$ cat src/rtl/encin_qdec.sv
// encin_qdec - quadrature encoder input decoder.
//
// Samples the asynchronous A/B encoder lines through a 2-FF synchronizer,
// filters each line over pFILT clocks, and decodes the filtered pair 4x.
// Maintains a wrapping position, a saturating signed net edge count, the
// direction of the last edge, the clock period between the last two edges
// and a sticky illegal-transition flag.
//
// Parameters
//   pFILT          filter depth in clocks (1..15)
// Ports
//   i_pclk         clock, rising edge
//   i_presetn      asynchronous active-low reset
//   i_ence         decode enable
//   i_pol          direction polarity (1 inverts count direction)
//   i_posmax       position wrap limit, position range 0..i_posmax
//   i_load         pulse: load position from i_poscnt_init
//   i_poscnt_init  position load value
//   i_clr          pulse: clear o_edgecnt and o_err
//   i_enc_a/b      asynchronous encoder lines
//   o_poscnt       current position
//   o_edgecnt      signed net edge count
//   o_pdcnt        clocks between the last two valid edges
//   o_dir          direction of last valid edge, 1 = increment
//   o_edge         one-cycle pulse per valid edge
//   o_err          sticky illegal-transition flag
module encin_qdec #(
  parameter int pFILT = 3
) (
  input  logic        i_pclk,
  input  logic        i_presetn,
  input  logic        i_ence,
  input  logic        i_pol,
  input  logic [15:0] i_posmax,
  input  logic        i_load,
  input  logic [15:0] i_poscnt_init,
  input  logic        i_clr,
  input  logic        i_enc_a,
  input  logic        i_enc_b,
  output logic [15:0] o_poscnt,
  output logic [15:0] o_edgecnt,
  output logic [15:0] o_pdcnt,
  output logic        o_dir,
  output logic        o_edge,
  output logic        o_err
);

  localparam logic [3:0] FILT_LAST = 4'(pFILT - 1);

  // Bit 1 carries line A and bit 0 line B, so {A,B} reads naturally.
  logic [1:0]  sync1;
  logic [1:0]  sync2;
  logic [1:0]  filt;
  logic [1:0]  prev;
  logic [3:0]  cnt [2];
  logic [15:0] timer;

  logic        fwd;
  logic        rev;
  logic        illegal;
  logic        valid;
  logic        up;
  logic [15:0] pos_next;
  logic [15:0] edge_next;
  logic [15:0] timer_inc;

  // Synchronizer and per-line filter: a new level must persist for pFILT
  // consecutive clocks at the synchronizer output before it is accepted.
  always_ff @(posedge i_pclk or negedge i_presetn) begin
    if (!i_presetn) begin
      sync1 <= '0;
      sync2 <= '0;
      filt  <= '0;
      for (int i = 0; i < 2; i++) cnt[i] <= '0;
    end else begin
      sync1 <= {i_enc_a, i_enc_b};
      sync2 <= sync1;
      for (int i = 0; i < 2; i++) begin
        if (sync2[i] == filt[i]) begin
          cnt[i] <= '0;
        end else if (cnt[i] == FILT_LAST) begin
          filt[i] <= sync2[i];
          cnt[i]  <= '0;
        end else begin
          cnt[i] <= cnt[i] + 4'd1;
        end
      end
    end
  end

  // Gray-code step decode of previous vs current filtered state.
  always_comb begin
    fwd = 1'b0;
    rev = 1'b0;
    case ({prev, filt})
      4'b00_10, 4'b10_11, 4'b11_01, 4'b01_00: fwd = 1'b1;
      4'b10_00, 4'b11_10, 4'b01_11, 4'b00_01: rev = 1'b1;
      default: ;
    endcase
  end

  assign illegal = (prev ^ filt) == 2'b11;
  assign valid   = i_ence & (fwd | rev);
  assign up      = fwd ^ i_pol;

  // Next-value arithmetic: wrapping position, saturating edge count and
  // saturating period timer.
  always_comb begin
    pos_next  = o_poscnt;
    edge_next = o_edgecnt;
    if (up) begin
      pos_next = (o_poscnt >= i_posmax) ? 16'd0 : o_poscnt + 16'd1;
      if (o_edgecnt != 16'h7FFF) edge_next = o_edgecnt + 16'd1;
    end else begin
      pos_next = (o_poscnt == 16'd0) ? i_posmax : o_poscnt - 16'd1;
      if (o_edgecnt != 16'h8000) edge_next = o_edgecnt - 16'd1;
    end
    timer_inc = (timer == 16'hFFFF) ? 16'hFFFF : timer + 16'd1;
  end

  always_ff @(posedge i_pclk or negedge i_presetn) begin
    if (!i_presetn) begin
      prev      <= '0;
      timer     <= '0;
      o_poscnt  <= '0;
      o_edgecnt <= '0;
      o_pdcnt   <= '0;
      o_dir     <= 1'b0;
      o_edge    <= 1'b0;
      o_err     <= 1'b0;
    end else begin
      // prev tracks the filtered state even while disabled so that
      // re-enabling never produces a spurious step.
      prev   <= filt;
      o_edge <= valid;

      if (i_load) begin
        o_poscnt <= i_poscnt_init;
      end else if (valid) begin
        o_poscnt <= pos_next;
      end

      if (i_clr) begin
        o_edgecnt <= '0;
      end else if (valid) begin
        o_edgecnt <= edge_next;
      end

      // A same-cycle illegal transition beats the clear.
      if (i_ence && illegal) begin
        o_err <= 1'b1;
      end else if (i_clr) begin
        o_err <= 1'b0;
      end

      if (valid) o_dir <= up;

      if (!i_ence) begin
        timer <= '0;
      end else if (valid) begin
        o_pdcnt <= timer_inc;
        timer   <= '0;
      end else begin
        timer <= timer_inc;
      end
    end
  end

endmodule

$ cat config.mk
export PLATFORM = asap7
export DESIGN_NAME = encin_qdec
export DESIGN_NICKNAME = d
export VERILOG_FILES = /design/src/rtl/encin_qdec.sv
export SDC_FILE = /design/constraint.sdc
export NUM_CORES = 1
export LEC_CHECK = 0
export CORE_UTILIZATION = 40
export CORNER = TC
export DETAILED_ROUTE_END_ITERATION = 10
export DONT_BUFFER_PORTS = 1
export HOLD_SLACK_MARGIN = 15.0
export PLACE_DENSITY = 0.63
export SYNTH_ARGS = -nofsm -noshare
export SYNTH_HDL_FRONTEND = slang
export SYNTH_SLANG_ARGS = --single-unit
$ cat constraint.sdc
# times in ps, capacitances in fF
create_clock -name i_pclk -period 1410 [get_ports i_pclk]
set_clock_uncertainty 15 [all_clocks]
set_input_delay 141 -clock i_pclk [delete_from_list [all_inputs] [get_ports i_pclk]]
set_output_delay 141 -clock i_pclk [all_outputs]
set_load 10 [all_outputs]
==> Word-level counts from Yosys, hierarchy flattened <==
Index checks and enable logic that the tools add are counted.
{ "word_totals": {"register_bits": 83, "word_cells": 78} }
{ "classes": {"add_sub_neg": 7, "order_cmp": 1, "eq_ne": 17, "n_mux": 21, "n_bitwise": 6, "reduce_logical": 12} }
{ "ops": {"columns": ["operator", "count"], "rows": [
  ["$mux W16", 13],
  ["$add A16 B1 Y16 const B", 3],
  ["$sub A16 B1 Y16 const B", 2],
  ["$eq A16 B16 Y1 const B", 1],
  ["$eq A4 B4 Y1 const B", 4],
  ["$ge A16 B16 Y1", 1],
  ["$logic_not A16 Y1", 1],
  ["$mux W4", 4],
  ["$ne A16 B15 Y1 const B", 1],
  ["$ne A16 B16 Y1 const B", 1],
  ["$eq A4 B2 Y1 const B", 3],
  ["$add A4 B1 Y4 const B", 2],
  ["$eq A4 B3 Y1 const B", 2],
  ["$reduce_or A4 Y1", 2],
  ["$reduce_and A2 Y1", 3],
  ["$reduce_bool A2 Y1", 3],
  ["$eq A4 B1 Y1 const B", 1],
  ["$mux W1", 4],
  ["$ne A3 B2 Y1 const B", 1],
  ["$reduce_and A3 Y1", 1],
  ["$reduce_bool A3 Y1", 1],
  ["$eq A1 B1 Y1", 2],
  ["$eq A2 B2 Y1 const B", 1],
  ["$not A1 Y1", 2],
  ["other kinds (5)", 5]
]} }

==> Longest topological paths before layout <==
Gate-level depths: netlist of the first run.
{ "logic_depth": {"ltp_word": 7, "depth_mapped": 13} }

==> Worst setup path before layout of the first run <==
Ideal clock, no wire load.
{ "synth_path": {"path_type": "input -> register", "from": "input i_pol", "to": "register o_edgecnt[10]", "arrival_ps": 475.6, "required_time_ps": 1373.8, "path_slack_ps": 898.3, "stages": 12, "path_cell_list": "AO21x1 NAND2x1 INVx1 BUFx2 FAx1 INVx1 OR4x1 AO31x2 AOI22x1 AO33x2 AO21x1 AND3x1"} }
{ "synth_via": {"elab_chain_cells": 4, "word_cells_on_any_way": 7, "cone_classes": "1 x eq/ne; 3 x mux; 1 x bitwise; 2 x reduce/logical"} }
{ "synth_lines": {"columns": ["element", "line_no", "text"], "rows": [
  ["start: declaration", "33", "input logic i_pol,"],
  ["$xor A1 B1 Y1 (*)", "104", "assign up = fwd ^ i_pol;"],
  ["via up", "62", "logic up;"],
  ["$mux W16", "111", "if (up) begin"],
  ["$mux W16", "145", "end else if (valid) begin"],
  ["$mux W16", "143", "if (i_clr) begin"],
  ["end signal: assignment", "146", "o_edgecnt <= edge_next;"],
  ["end: declaration", "41", "output logic [15:0] o_edgecnt,"]
]} }
Mark *: on every way through the listed nets, which the timed path passes. The rest lies on a longest branch. The select of a mux whose other input is x is not followed.
A chain may end at the register's enable or synchronous reset.

==> Worst setup path after layout of the first run <==
{ "layout_path": {"from": "register filt[0]", "to": "register o_edgecnt[10]"} }
{ "layout_via": {"elab_chain_cells": 7, "word_cells_on_any_way": 22, "cone_classes": "9 x eq/ne; 5 x mux; 3 x bitwise; 5 x reduce/logical"} }
{ "layout_lines": {"columns": ["element", "line_no", "text"], "rows": [
  ["start: declaration", "53", "logic [1:0] filt;"],
  ["start signal: indexed assignment", "82", "filt[i] <= sync2[i];"],
  ["$eq A4 B2 Y1, or another cell as far along", "95", "case ({prev, filt})"],
  ["$reduce_or A4 Y1", "95", null],
  ["$mux W1", "95", null],
  ["$or A1 B1 Y1 / $xor A1 B1 Y1 (equally long branches)", "103, 104", null],
  ["$and A1 B1 Y1 / $mux W16 (equally long branches)", "103, 111", null],
  ["$reduce_bool A2 Y1 (no source line) / $mux W16 (equally long branches)", null, null],
  ["$reduce_and A3 Y1 (no source line) / $mux W16 (equally long branches)", null, null]
]} }
Parallel ways exist; a longest one is shown, timed or not. The select of a mux whose other input is x is not followed.

==> summary.md, run 1 <==
The detailed-routing iteration count for the pre-antenna-repair pass was 4. The critical path endpoint category was a register. The layout overhead on the synthesized area is 6.46%, and the final worst-path setup slack is 790 ps. Summed over all nets, wire length on M4 after detailed routing comes to 235 µm.

In this run the remaining antenna-violating nets after routing total 0. Counting the buffers created by CTS gives 9. After synthesis, flip-flops and latches occupy 36.5% of the total area.

The design draws 553 µW. The die extent in y was 16.7 µm; the total clock sinks was 83. Counting flops and latches in the post-synthesis netlist gives 83.

The run gives 86.2 µm² as the summed instance area of the synthesized netlist. For this run, the top clock speed supported by timing is 1610 MHz. The post-layout utilization of the core is 43.0%. The logs give 2 for the buffer depth of the longest clock path and 1.47 mV for the worst ir drop on vdd. The tools report the sort of element at the start of the critical path as a register.

The via density per instance is 7.86, and the biggest cell delay along the critical path is 78 ps. After filler insertion, the fill cell instance count of the layout stands at 1047. The die covers 278 µm². Setup violations remaining at the end of the flow were counted as 0. The warning count from the yosys run is 1, and the initial core utilization is 40.4%. Summed over all nets, the half-perimeter wirelength after detailed placement is 1320 µm.

Before CTS, the worst setup slack after placement is 783 ps. Setup repair after global routing left no endpoint under its margin. The total length of routed wires is 1870 µm, and the count of vias placed by the detailed router is 6312. In this run the critical register-to-register path is launched from filt[0]. The total area inside the core boundary comes to 213 µm². The run gives 0 as the number of hold-slack violations in the final timing report. The highest fanout seen on the critical path works out to 20. In the final design database the tool counted 731 nets.

The floorplan step set the die width to 16.7 µm. The number of maximum-capacitance violations came out at 0. Setup total negative slack on the finished layout was measured at 0 ps. The tools report the critical path startpoint as filt[0].

The tools report the routability-driven placement congestion ratio as 0.576. The wire length of the first global-routing pass was 2910 µm. The detailed router finished its first iteration with 169 violations. For this run the aggregate overflow at the end of global routing stands at 0. The logs give 0 for the max-slew violation count and 91.8 µm² for the post-route cell area.

The run gives 0 as the count of buffers added by post-CTS timing repair for setup. After synthesis, the netlist uses 40 different library cells. Row generation in the floorplan step produced 54 rows.

The logs give 904 µm for the M3 routed wirelength and 91 for the count of pins on the block boundary. Entering global routing, the biggest net connects 84 pins. Clock-pin slew was measured on the worst setup and hold paths at 31 ps.

By startpoint and endpoint, the worst setup path is classified as reg -> reg. The remaining max-slew budget at the tightest pin is 37.4%, and the via count of the first global-routing pass is 5658. The highest-delay cell along the critical path was INVx1_ASAP7_75t_R. The kind of cell with the highest combined delay along the critical path is compound AO/OA/AOI/OAI gates. The endpoint required time on the critical path is 1444 ps.

The total global routing track utilization came out at 8.05%. Hold repair after CTS inserted 0 buffers. After detailed routing, the average wire length per cell comes to 2.33 µm.

Gates resized during post-CTS repair numbered 0. For this run, design rule violations remaining after detail routing come to 0. The worst path uses 44.0% of the clock period. The tools report the static leakage as 60.9 nW.

After layout, the minimum clock period comes to 620 ps. The number of H-tree levels was 3; the clock latency on the worst-skew pair was 68 ps. Together, buffers and inverters on the worst path number 2. Total of buffers placed on input and output ports: 0.

At the pin with the least slew margin, the transition time is 200 ps. Detailed-routing wirelength on M2: 671 µm. Path type of the worst min-delay path: in -> async. TritonCTS built the clock tree. The data arrival time at the worst-slack endpoint was 654 ps; the proportion of layout cells with a drive suffix above 1 was 27.6%.

The post-route worst hold slack is 29.0 ps, and the number of diodes added for antenna fixing is 0. The gate count after technology mapping came out at 643. The signal on the critical path passes through XNOR2x2 > AO21x1 > NAND2x1 > INVx1 > FAx1 > INVx1 > OR4x1 > AO31x2 > AOI22x1 > AO33x2 > AO21x1 > AND3x1. The root buffer cell is BUFx4_ASAP7_75t_R. Power spread over the standard cell area amounts to 6030 nW/µm².

After detailed placement, the total cell area comes to 89.6 µm². The run gives 787 as the instance count after placement with tap cells included. The flow ran to the end, and the final reports show no timing, DRC or antenna violations.

The finished layout holds 803 standard cells, fillers aside. Mean instance size in the synthesized netlist: 0.134 µm². The top metal layer carrying routed signals is M6.
## final cells by class
cell class	count	area [µm²]	area share, %
multi-input cells	436	47.9	52.2
flip-flops and latches	83	31.5	34.3
well taps	108	3.15	3.43
clock buffers	10	1.12	1.22
clock inverters	6	1.06	1.16
inverters	75	3.28	3.57
tie cells	83	3.63	3.96
repair buffers	2	0.175	0.191
## power breakdown
part	internal [mW]	switching, mW
Sequential	0.0931	0.0423
Clock	0.0174	0.0285
Combinational	0.154	0.218
Total	0.265	0.288
## per-layer routing
layer	global-route usage [%]	up-vias
M3	15.9	441
M2	17.7	3533
M6	0.0673	0
M5	2.37	2
M1	-	2264
M4	3.55	72
M7	0.0203	-
## path summary, 6_finish.rpt
| kind | endpoint | slack, ps | depth (start not counted) |
|---|---|---|---|
| min reg2reg | sync2[0] | 30 | 1 |
| min | o_pdcnt[5] | 29 | 0 |
| max in group asynchronous | o_poscnt[11] | 1294 | 0 |
| max reg2reg | o_edgecnt[10] | 790 | 12 |
| max | o_edgecnt[10] | 790 | 12 |
| min in group i_pclk | sync2[0] | 30 | 1 |
## cell usage after synthesis
| master | count | area share [%] |
|---|---|---|
| AO211x2_ASAP7_75t_R | 1 | 0.27 |
| BUFx2_ASAP7_75t_R | 46 | 3.9 |
| FAx1_ASAP7_75t_R | 1 | 0.24 |
| NAND2x1_ASAP7_75t_R | 21 | 2.1 |
| OA211x2_ASAP7_75t_R | 14 | 1.9 |
| XNOR2x1_ASAP7_75t_R | 2 | 0.41 |
| XNOR2x2_ASAP7_75t_R | 25 | 4.7 |
| OR3x1_ASAP7_75t_R | 32 | 3.2 |
| AND3x1_ASAP7_75t_R | 27 | 2.7 |
| AND2x2_ASAP7_75t_R | 30 | 3.0 |
| OR2x2_ASAP7_75t_R | 14 | 1.4 |
| OA22x2_ASAP7_75t_R | 4 | 0.68 |
| BUFx3_ASAP7_75t_R | 2 | 0.20 |
| DFFASRHQNx1_ASAP7_75t_R | 83 | 36 |
| AOI21x1_ASAP7_75t_R | 15 | 2.0 |
| MAJx2_ASAP7_75t_R | 1 | 0.15 |
| AO21x1_ASAP7_75t_R | 53 | 5.4 |
| OA21x2_ASAP7_75t_R | 65 | 7.7 |
| AND5x1_ASAP7_75t_R | 10 | 1.4 |
| AO32x1_ASAP7_75t_R | 5 | 0.68 |
| OR4x1_ASAP7_75t_R | 11 | 1.3 |
| OA222x2_ASAP7_75t_R | 2 | 0.41 |
| OR5x1_ASAP7_75t_R | 7 | 0.95 |
| NAND3x1_ASAP7_75t_R | 8 | 1.5 |
| AO221x1_ASAP7_75t_R | 5 | 0.85 |
| TIEHIx1_ASAP7_75t_R | 1 | 0.051 |
| OAI21x1_ASAP7_75t_R | 17 | 2.3 |
| AO22x1_ASAP7_75t_R | 6 | 0.91 |
| NOR3x1_ASAP7_75t_R | 4 | 0.74 |
| OA31x2_ASAP7_75t_R | 2 | 0.51 |
| AO31x2_ASAP7_75t_R | 2 | 0.54 |
| AOI22x1_ASAP7_75t_R | 5 | 0.85 |
| XOR2x2_ASAP7_75t_R | 13 | 2.4 |
| NOR2x1_ASAP7_75t_R | 11 | 1.1 |
| OAI22x1_ASAP7_75t_R | 4 | 0.68 |
| AND4x1_ASAP7_75t_R | 16 | 1.9 |
| AO33x2_ASAP7_75t_R | 1 | 0.17 |
| AOI221x1_ASAP7_75t_R | 1 | 0.24 |
| AOI211x1_ASAP7_75t_R | 1 | 0.20 |
| INVx1_ASAP7_75t_R | 75 | 3.8 |
## sequential cells by signal, summed over array words and instances (netlist names)
name and flops:
sync2 2, cnt 8, filt 2, o_err 1
o_poscnt 16, o_edge 1, o_pdcnt 16, o_dir 1
sync1 2, o_edgecnt 16, timer 16, prev 2
## cell usage in the layout, fill, tap and decap left out, drive strengths merged, types with 15 or more instances in the layout
master	n
AOI21	15
TIEHI	83
OA21	65
NAND2	21
AND2	30
XNOR2	27
OR3	32
INV	79
OAI21	17
AND3	27
DFFASRHQN	83
AND4	16
AO21	53
## cell families after synthesis
| logic type | share of synthesized area (%) |
|---|---|
| AOI/OAI and AO/OA | 26.3 |
| and+or+nand+nor | 21.4 |
| buffers and inverters | 7.90 |
| DFF | 36.5 |
| xor gates and xnor gates | 7.48 |
| adders and majority gates | 0.389 |
| other | 0.0507 |
Note: power is estimated with default switching activity, not from simulation.
==> inputs of run 2 (changes only) <==
Settings changed: ABC_AREA set to 1, PLACE_DENSITY 0.63 to 0.65.
Clock period 1410 ps to 570 ps, I/O delays scaled along.
==> summary.md, run 2 <==
The run finished with clean final reports. The die covers 313 µm². The layout overhead on the synthesized area works out to 13.3%.

The filler cells instantiated in the layout total 1330. The wire length of the first global-routing pass came out at 3310 µm. In this run the vertical extent of the chip is 17.7 µm. The max-slew violation count was 0. In this run the static leakage power is 71.7 nW. The number of hold-slack violations in the final timing report was 0; the clock-pin slew reported for the worst setup and hold paths after clock tree synthesis was 31 ps. The repair_antennas step left the layout with diodes totalling 0. Input and output buffers added on the ports amount to 0.

The critical path is of the reg -> reg type. In the layout the commonest cells are 106 x INVx1_ASAP7_75t_R, 94 x NOR2x1_ASAP7_75t_R, 90 x NAND2x1_ASAP7_75t_R. After detailed routing, the average wire length per cell comes to 1.98 µm. The buffer depth of the longest clock path came out at 2. The min-delay analysis places its worst path in the category in -> async.

The clock drives 83 sinks. The count of buffers added by post-CTS timing repair for setup was 0; the cts-stage hold buffer count was 82. Setup violations remaining at the end of the flow were counted as 0. Derived from the worst setup path, the maximum achievable clock frequency is 2050 MHz. Across all layers, the routed design uses 7040 vias. The worst setup path is captured at a register. The remaining max-slew budget at the tightest pin came out at 25.1%. Setup repair after global routing left no endpoint under its margin. The root buffer cell was BUFx4_ASAP7_75t_R.

Wire segments on M3 add up to 973 µm in the final route. The part of the cycle the worst path needs is 85.7%. The final net count is 970. By count the netlist is led by 106 x INVx1_ASAP7_75t_R, 94 x NOR2x1_ASAP7_75t_R, 90 x NAND2x1_ASAP7_75t_R. For the footprint of the flip-flops and latches, the log shows 31.5 µm². Entering global routing, the biggest net connects 71 pins. The largest total area in the synthesized netlist belongs to DFFASRHQNx1_ASAP7_75t_R.

The warning count from the yosys run was 1. The total half-perimeter wirelength after legalization and detailed placement was 1480 µm. The power per cell area was 13300 nW/µm². The worst setup path is launched from a register. In the post-route analysis, the smallest setup slack over all paths is 81.3 ps. At the pin with the least slew margin, the transition time is 240 ps. TritonCTS built the clock tree. Leaving out fill and tap cells, the most frequent cell in the layout is INVx1_ASAP7_75t_R. Highest fanout seen on the critical path: 12. The area of the core came out at 241 µm². The initialized floorplan defines 57 standard-cell rows. Once the floorplan was initialized, standard cells occupied 40.9% of the core.

At the later pin of the worst-skew pair, clock insertion delay measures 68 ps. After global routing the overflow that remains totals 0. Cells with a size suffix above 1 make up 24.9% of the layout. Summing internal, switching and leakage power gives 1.48 mW. The tools report the worst setup slack before clock tree synthesis as 107 ps. The mean instance size in the synthesized netlist was 0.127 µm². The via density per instance came out at 6.72. The share of Yosys cell area claimed by the top area cell type is 32.0%, and the total length of routed wires is 2080 µm. The run gives 4 as the detailed-routing iteration count for the pre-antenna-repair pass. The routed design could run at a clock period as short as 489 ps. CTS built an H-tree with a depth of 3. The die extent in x was 17.7 µm. The worst ir drop on vdd is 4.75 mV. Yosys instantiated no cell more often than INVx1_ASAP7_75t_R. Global routing consumed, over all layers together, 8.10% of the routing resources.

The run gives 194 µm as the amount of wire on M4 after detailed routing. The number of nets still failing antenna checks after routing is 0, and the DRC violation count after routing is 0. The logs give 543 ps for the data arrival time at the worst-slack endpoint and 0.542 for the routability-driven placement congestion ratio. Share of flip-flops with an asynchronous set or reset after synthesis: 100%.

In the final routing, the length of wire on M2 measures 838 µm. After synthesis the netlist holds a flip-flop and latch count of 83. The multi-input combinational cells in the finished layout cover a total of 58.9 µm².

The total clock buffers created by CTS is 9, and the fraction of the yosys area taken by sequential cells is 32.0%. For the endpoint required time on the critical path, the log shows 624 ps. The tools report the total negative slack as 0 ps.

The most used flip-flop cell after synthesis is DFFASRHQNx1_ASAP7_75t_R. During I/O placement, the number of pins put on the boundary was 91. Via count of the first global-routing pass: 6524. Summed instance area of the synthesized netlist: 98.5 µm². Ranked by total cell area, the synthesized netlist is headed by DFFASRHQNx1_ASAP7_75t_R 32%, AOI21x1_ASAP7_75t_R 9.5%, OAI21x1_ASAP7_75t_R 8.8%, NOR2x1_ASAP7_75t_R 8.4%, NAND2x1_ASAP7_75t_R 8.0%.

After synthesis, the netlist uses 39 different library cells. After the first detailed-routing iteration, the DRC count stood at 140. The gate count after technology mapping was 777; the number of maximum-capacitance violations was 0.
==> run 2: cells by family (layout without fill, tap and decap cells) <==
kind of cell,after synthesis,in the layout,synth area share [%]
adders and majority gates,4,4,0.607
AOI/OAI and AO/OA,220,220,25.3
other,1,83,0.0444
DFF,83,83,32.0
and+or+nand+nor,284,284,27.5
buffers and inverters,146,221,8.22
xor gates and xnor gates,39,39,6.41
==> run 2: path summary, 6_finish.rpt <==
kind,startpoint,end,slack [ps],cells past startpoint
max,o_poscnt[6],o_poscnt[11],81,13
min,i_presetn,cnt[3],20,4
max reg2reg,o_poscnt[6],o_poscnt[11],81,13
min reg2reg,sync1[0],sync2[0],31,1
max in group asynchronous,i_presetn,timer[0],436,5
min in group i_pclk,i_poscnt_init[10],o_poscnt[10],21,5
==> run 2: where the power goes <==
part	total, mW	internal, mW	switching [mW]	leakage, nW
Clock	0.111	0.0367	0.0745	1.98
Sequential	0.300	0.227	0.0733	13.4
Combinational	1.07	0.374	0.698	56.4
==> run 2: cell type report <==
class / instances / share of cell area [%]
Timing Repair Buffer: 93 / 6.41
Clock inverter: 7 / 1.03
Tap cell: 114 / 2.98
Tie cell: 83 / 3.26
Clock buffer: 9 / 0.824
Sequential cell: 83 / 28.2
Inverter: 112 / 4.50
Multi-Input combinational cell: 547 / 52.8
==> run 2: through the flow <==
stage,area [µm²],instances,hold WS [ps],utilization (%)
global route,112,1048,15.8,46.3
finish,112,1048,19.9,46.3
global placement,103,950,22.7,42.8
floorplan,102,859,20.8,-
detailed placement,103,950,22.9,42.8
CTS,112,1048,16.0,46.3
==> run 2: critical path, stage by stage, from the launching register on <==
cell and delay (ps):
DFFASRHQNx1_ASAP7_75t_R 84, INVx1_ASAP7_75t_R 63, NAND2x1_ASAP7_75t_R 41, AND3x1_ASAP7_75t_R 36, AND3x1_ASAP7_75t_R 29, NAND2x1_ASAP7_75t_R 11, AOI21x1_ASAP7_75t_R 15, NOR2x1_ASAP7_75t_R 46
INVx1_ASAP7_75t_R 59, OAI21x1_ASAP7_75t_R 18, OAI21x1_ASAP7_75t_R 18, BUFx2_ASAP7_75t_R 22, OAI21x1_ASAP7_75t_R 10, BUFx2_ASAP7_75t_R 23
==> run 2: per-layer routing <==
metal  global-route usage, %  part of all wire (%)  vias up
M7                         0                     0        -
M6                         0                     0        0
M5                      2.30                   3.4        0
M4                      2.57                   9.3       63
M3                      15.6                    47      347
M2                      19.3                    40     3926
M1                         -                     -     2704
==> inputs of run 3 (changes only) <==
Clock period 570 ps to 440 ps, I/O delays scaled along.
==> summary.md, run 3 (synthesized netlist as in run 2, its figures left out) <==
Leaving out fill and tap cells, the most frequent cells in the layout are 105 x INVx1_ASAP7_75t_R, 99 x BUFx2_ASAP7_75t_R, 92 x NOR2x1_ASAP7_75t_R. From left edge to right edge, the die measures 17.7 µm. Measured against its own limit, the worst slew margin works out to 44.8%.

The detail route stage leaves a number of antenna-violating nets equal to 0. The final worst-path setup slack was 25.9 ps; the routability-driven placement congestion ratio was 0.557. The run gives 886 µW as the cell-internal power. In this run the power spent charging and discharging nets is 1.10 mW.

The worst setup path category is reg -> reg. For this run, the top clock speed supported by timing is 2410 MHz. The core region is 241 µm².

The DRC violation count after routing is 0. The worst setup path is captured at a register. The worst hold path belongs to the class in -> reg. STA classifies the critical path startpoint as a register. The M3 routed wirelength came out at 1010 µm. The tools report the number of hold-slack violations in the final timing report as 0. Subtracting the final worst setup slack from the clock period gives 414 ps.

The clock-pin slew reported for the worst setup and hold paths after clock tree synthesis came out at 29 ps. In the final design database the tool counted 1024 nets. In the global route stage, overall resource usage came out at 8.25%.

Across the VDD grid, the largest voltage drop is 4.95 mV. The max-slew violation count was 0; the proportion of layout cells with a drive suffix above 1 was 29.3%. The most critical setup path has its startpoint at o_poscnt[7]. The root buffer cell chosen for the clock tree is BUFx4_ASAP7_75t_R. Number of violations reported at the end of detailed-routing iteration 0: 109. 0 antenna diodes ended up in the layout. The static leakage is 78.1 nW.

The library cell used most frequently in the layout, excluding fill and tap cells, is INVx1_ASAP7_75t_R. The total negative slack was 0 ps; the die extent in y was 17.7 µm. The logs give 67 ps for the clock latency on the worst-skew pair and 40.9% for the initial core utilization. The run finished with clean final reports. Sequential share of power: 18.8%.

Post-route worst hold slack: 21.2 ps. At the pin with the least slew margin, the transition time is 177 ps. Setup violations remaining at the end of the flow were counted as 0. Entering global routing, the biggest net connects 84 pins.

After detailed routing, the number of vias per cell comes to 6.62. The first detailed-routing pass ran for 2 iterations. The clock tree synthesis step divided the H-tree into 3 levels.

The switching share of power is 55.4%. The final layout contains routed wiring with a total length of 2120 µm. Counting every sink on the clock net gives 83. The number of maximum-capacitance violations is 0, and the total half-perimeter wirelength after legalization and detailed placement is 1550 µm.

Source of the worst register-to-register timing path: o_poscnt[7]. The most critical setup path has its endpoint at o_poscnt[14]. In this run the deepest clock path goes through 2 buffers. Per report_power, the clock group accounts for 7.4% of the total. In this run the power density over the cells is 17200 nW/µm². The layout has 1267 filler cells.

The data arrival time at the worst-slack endpoint came out at 450 ps. STA puts the critical path data required time at 476 ps. Setup repair after global routing left no endpoint under its margin. Along the worst path, the maximum fanout reaches 6.

The number of clock buffers added by TritonCTS is 9. The first global-routing pass estimated 3360 µm of wire. Detailed routing placed a total of 204 µm of wire on M4.

The count of pins on the block boundary is 91. Across all layers, the routed design uses 7293 vias. The floorplan step defined a die boundary enclosing 313 µm².

Across all register-to-register paths, the minimum setup slack is 26 ps. Dividing the detail-routed wire length by the instance count gives 1.92 µm. Critical register-to-register path endpoint: o_poscnt[14]. The area growth from synthesis to layout is 17.6%.

The part of the cycle the worst path needs is 94.1%, and the worst setup slack before clock tree synthesis is 32.2 ps. In this run the tool buffered the top-level ports with 0 buffer cells. The number of placement rows is 57. The leftover overflow at the end of global routing is 0. The logs give 6707 for the via count of the first global-routing pass and 73.8% for the power share of the combinational group. TritonCTS built the clock tree. In the final routing, the length of wire on M2 measures 835 µm. The worst register-to-register path has a depth of 13.
run 3: power by group through the flow:
| stage | combinational, mW | sequential (mW) | clock [mW] |
|---|---|---|---|
| after floorplan | 1.29 | 0.349 | 0 |
| after global placement | 1.38 | 0.380 | 0 |
| after detailed placement | 1.38 | 0.381 | 0 |
| after CTS | 1.46 | 0.375 | 0.150 |
| after global routing | 1.53 | 0.380 | 0.157 |
| final | 1.47 | 0.374 | 0.147 |
run 3: layout make-up:
type | count | area, µm² | area share (%)
clock buffers | 11 | 1.33 | 1.15
clock inverters | 4 | 0.394 | 0.340
inverters | 112 | 5.03 | 4.34
multi-input cells | 547 | 59.0 | 50.9
flip-flops and latches | 83 | 31.5 | 27.2
well taps | 114 | 3.32 | 2.87
tie cells | 83 | 3.63 | 3.13
repair buffers | 147 | 11.6 | 10.1
run 3: worst min path at each step:
stage                      from      endpoint  cells after the start
finish                   i_load   o_poscnt[1]                      4
global route             i_ence         o_err                      4
CTS                 i_posmax[5]   o_poscnt[5]                      6
detailed placement    i_presetn  o_poscnt[10]                      0
global placement      i_presetn   o_poscnt[9]                      0
floorplan             i_presetn        cnt[0]                      0
run 3: repair_timing:
action / 4_1_cts / 5_1_grt
endpoints found under the setup margin: 0 / 11
hold buffers: 101 / 0
setup buffers: 0 / 3
hold endpoints to repair: 118 / 0
run 3: metrics by stage:
| stage | cells | power, mW | utilization (%) | cell area [µm²] |
|---|---|---|---|---|
| 3_5_place_dp | 982 | 1.76 | 44.0 | 106 |
| 2_1_floorplan | 859 | 1.63 | - | 102 |
| 4_1_cts | 1098 | 1.99 | 47.9 | 115 |
| 6_report | 1101 | 1.99 | 48.1 | 116 |
| 3_3_place_gp | 982 | 1.76 | 44.0 | 106 |
| 5_1_grt | 1101 | 2.07 | 48.1 | 116 |
run 3: metal layers:
metal | up-vias | part of all wire (%) | global-route usage (%)
M3 | 358 | 48 | 16.1
M2 | 4059 | 39 | 19.5
M4 | 63 | 9.6 | 2.40
M7 | - | 0 | 0
M5 | 0 | 3.1 | 2.30
M6 | 0 | 0 | 0
M1 | 2813 | - | -
run 3: critical path: stages, from the launching register on:
cell                     delay, ps
DFFASRHQNx1_ASAP7_75t_R         79
INVx1_ASAP7_75t_R               24
BUFx3_ASAP7_75t_R               40
NAND2x1_ASAP7_75t_R             28
NOR2x1_ASAP7_75t_R              21
NAND2x1_ASAP7_75t_R             29
NOR2x1_ASAP7_75t_R              39
NAND2x1_ASAP7_75t_R             32
OAI21x1_ASAP7_75t_R             15
NOR2x1_ASAP7_75t_R              14
OAI21x1_ASAP7_75t_R             10
BUFx2_ASAP7_75t_R               20
NAND2x1_ASAP7_75t_R              9
BUFx2_ASAP7_75t_R               18
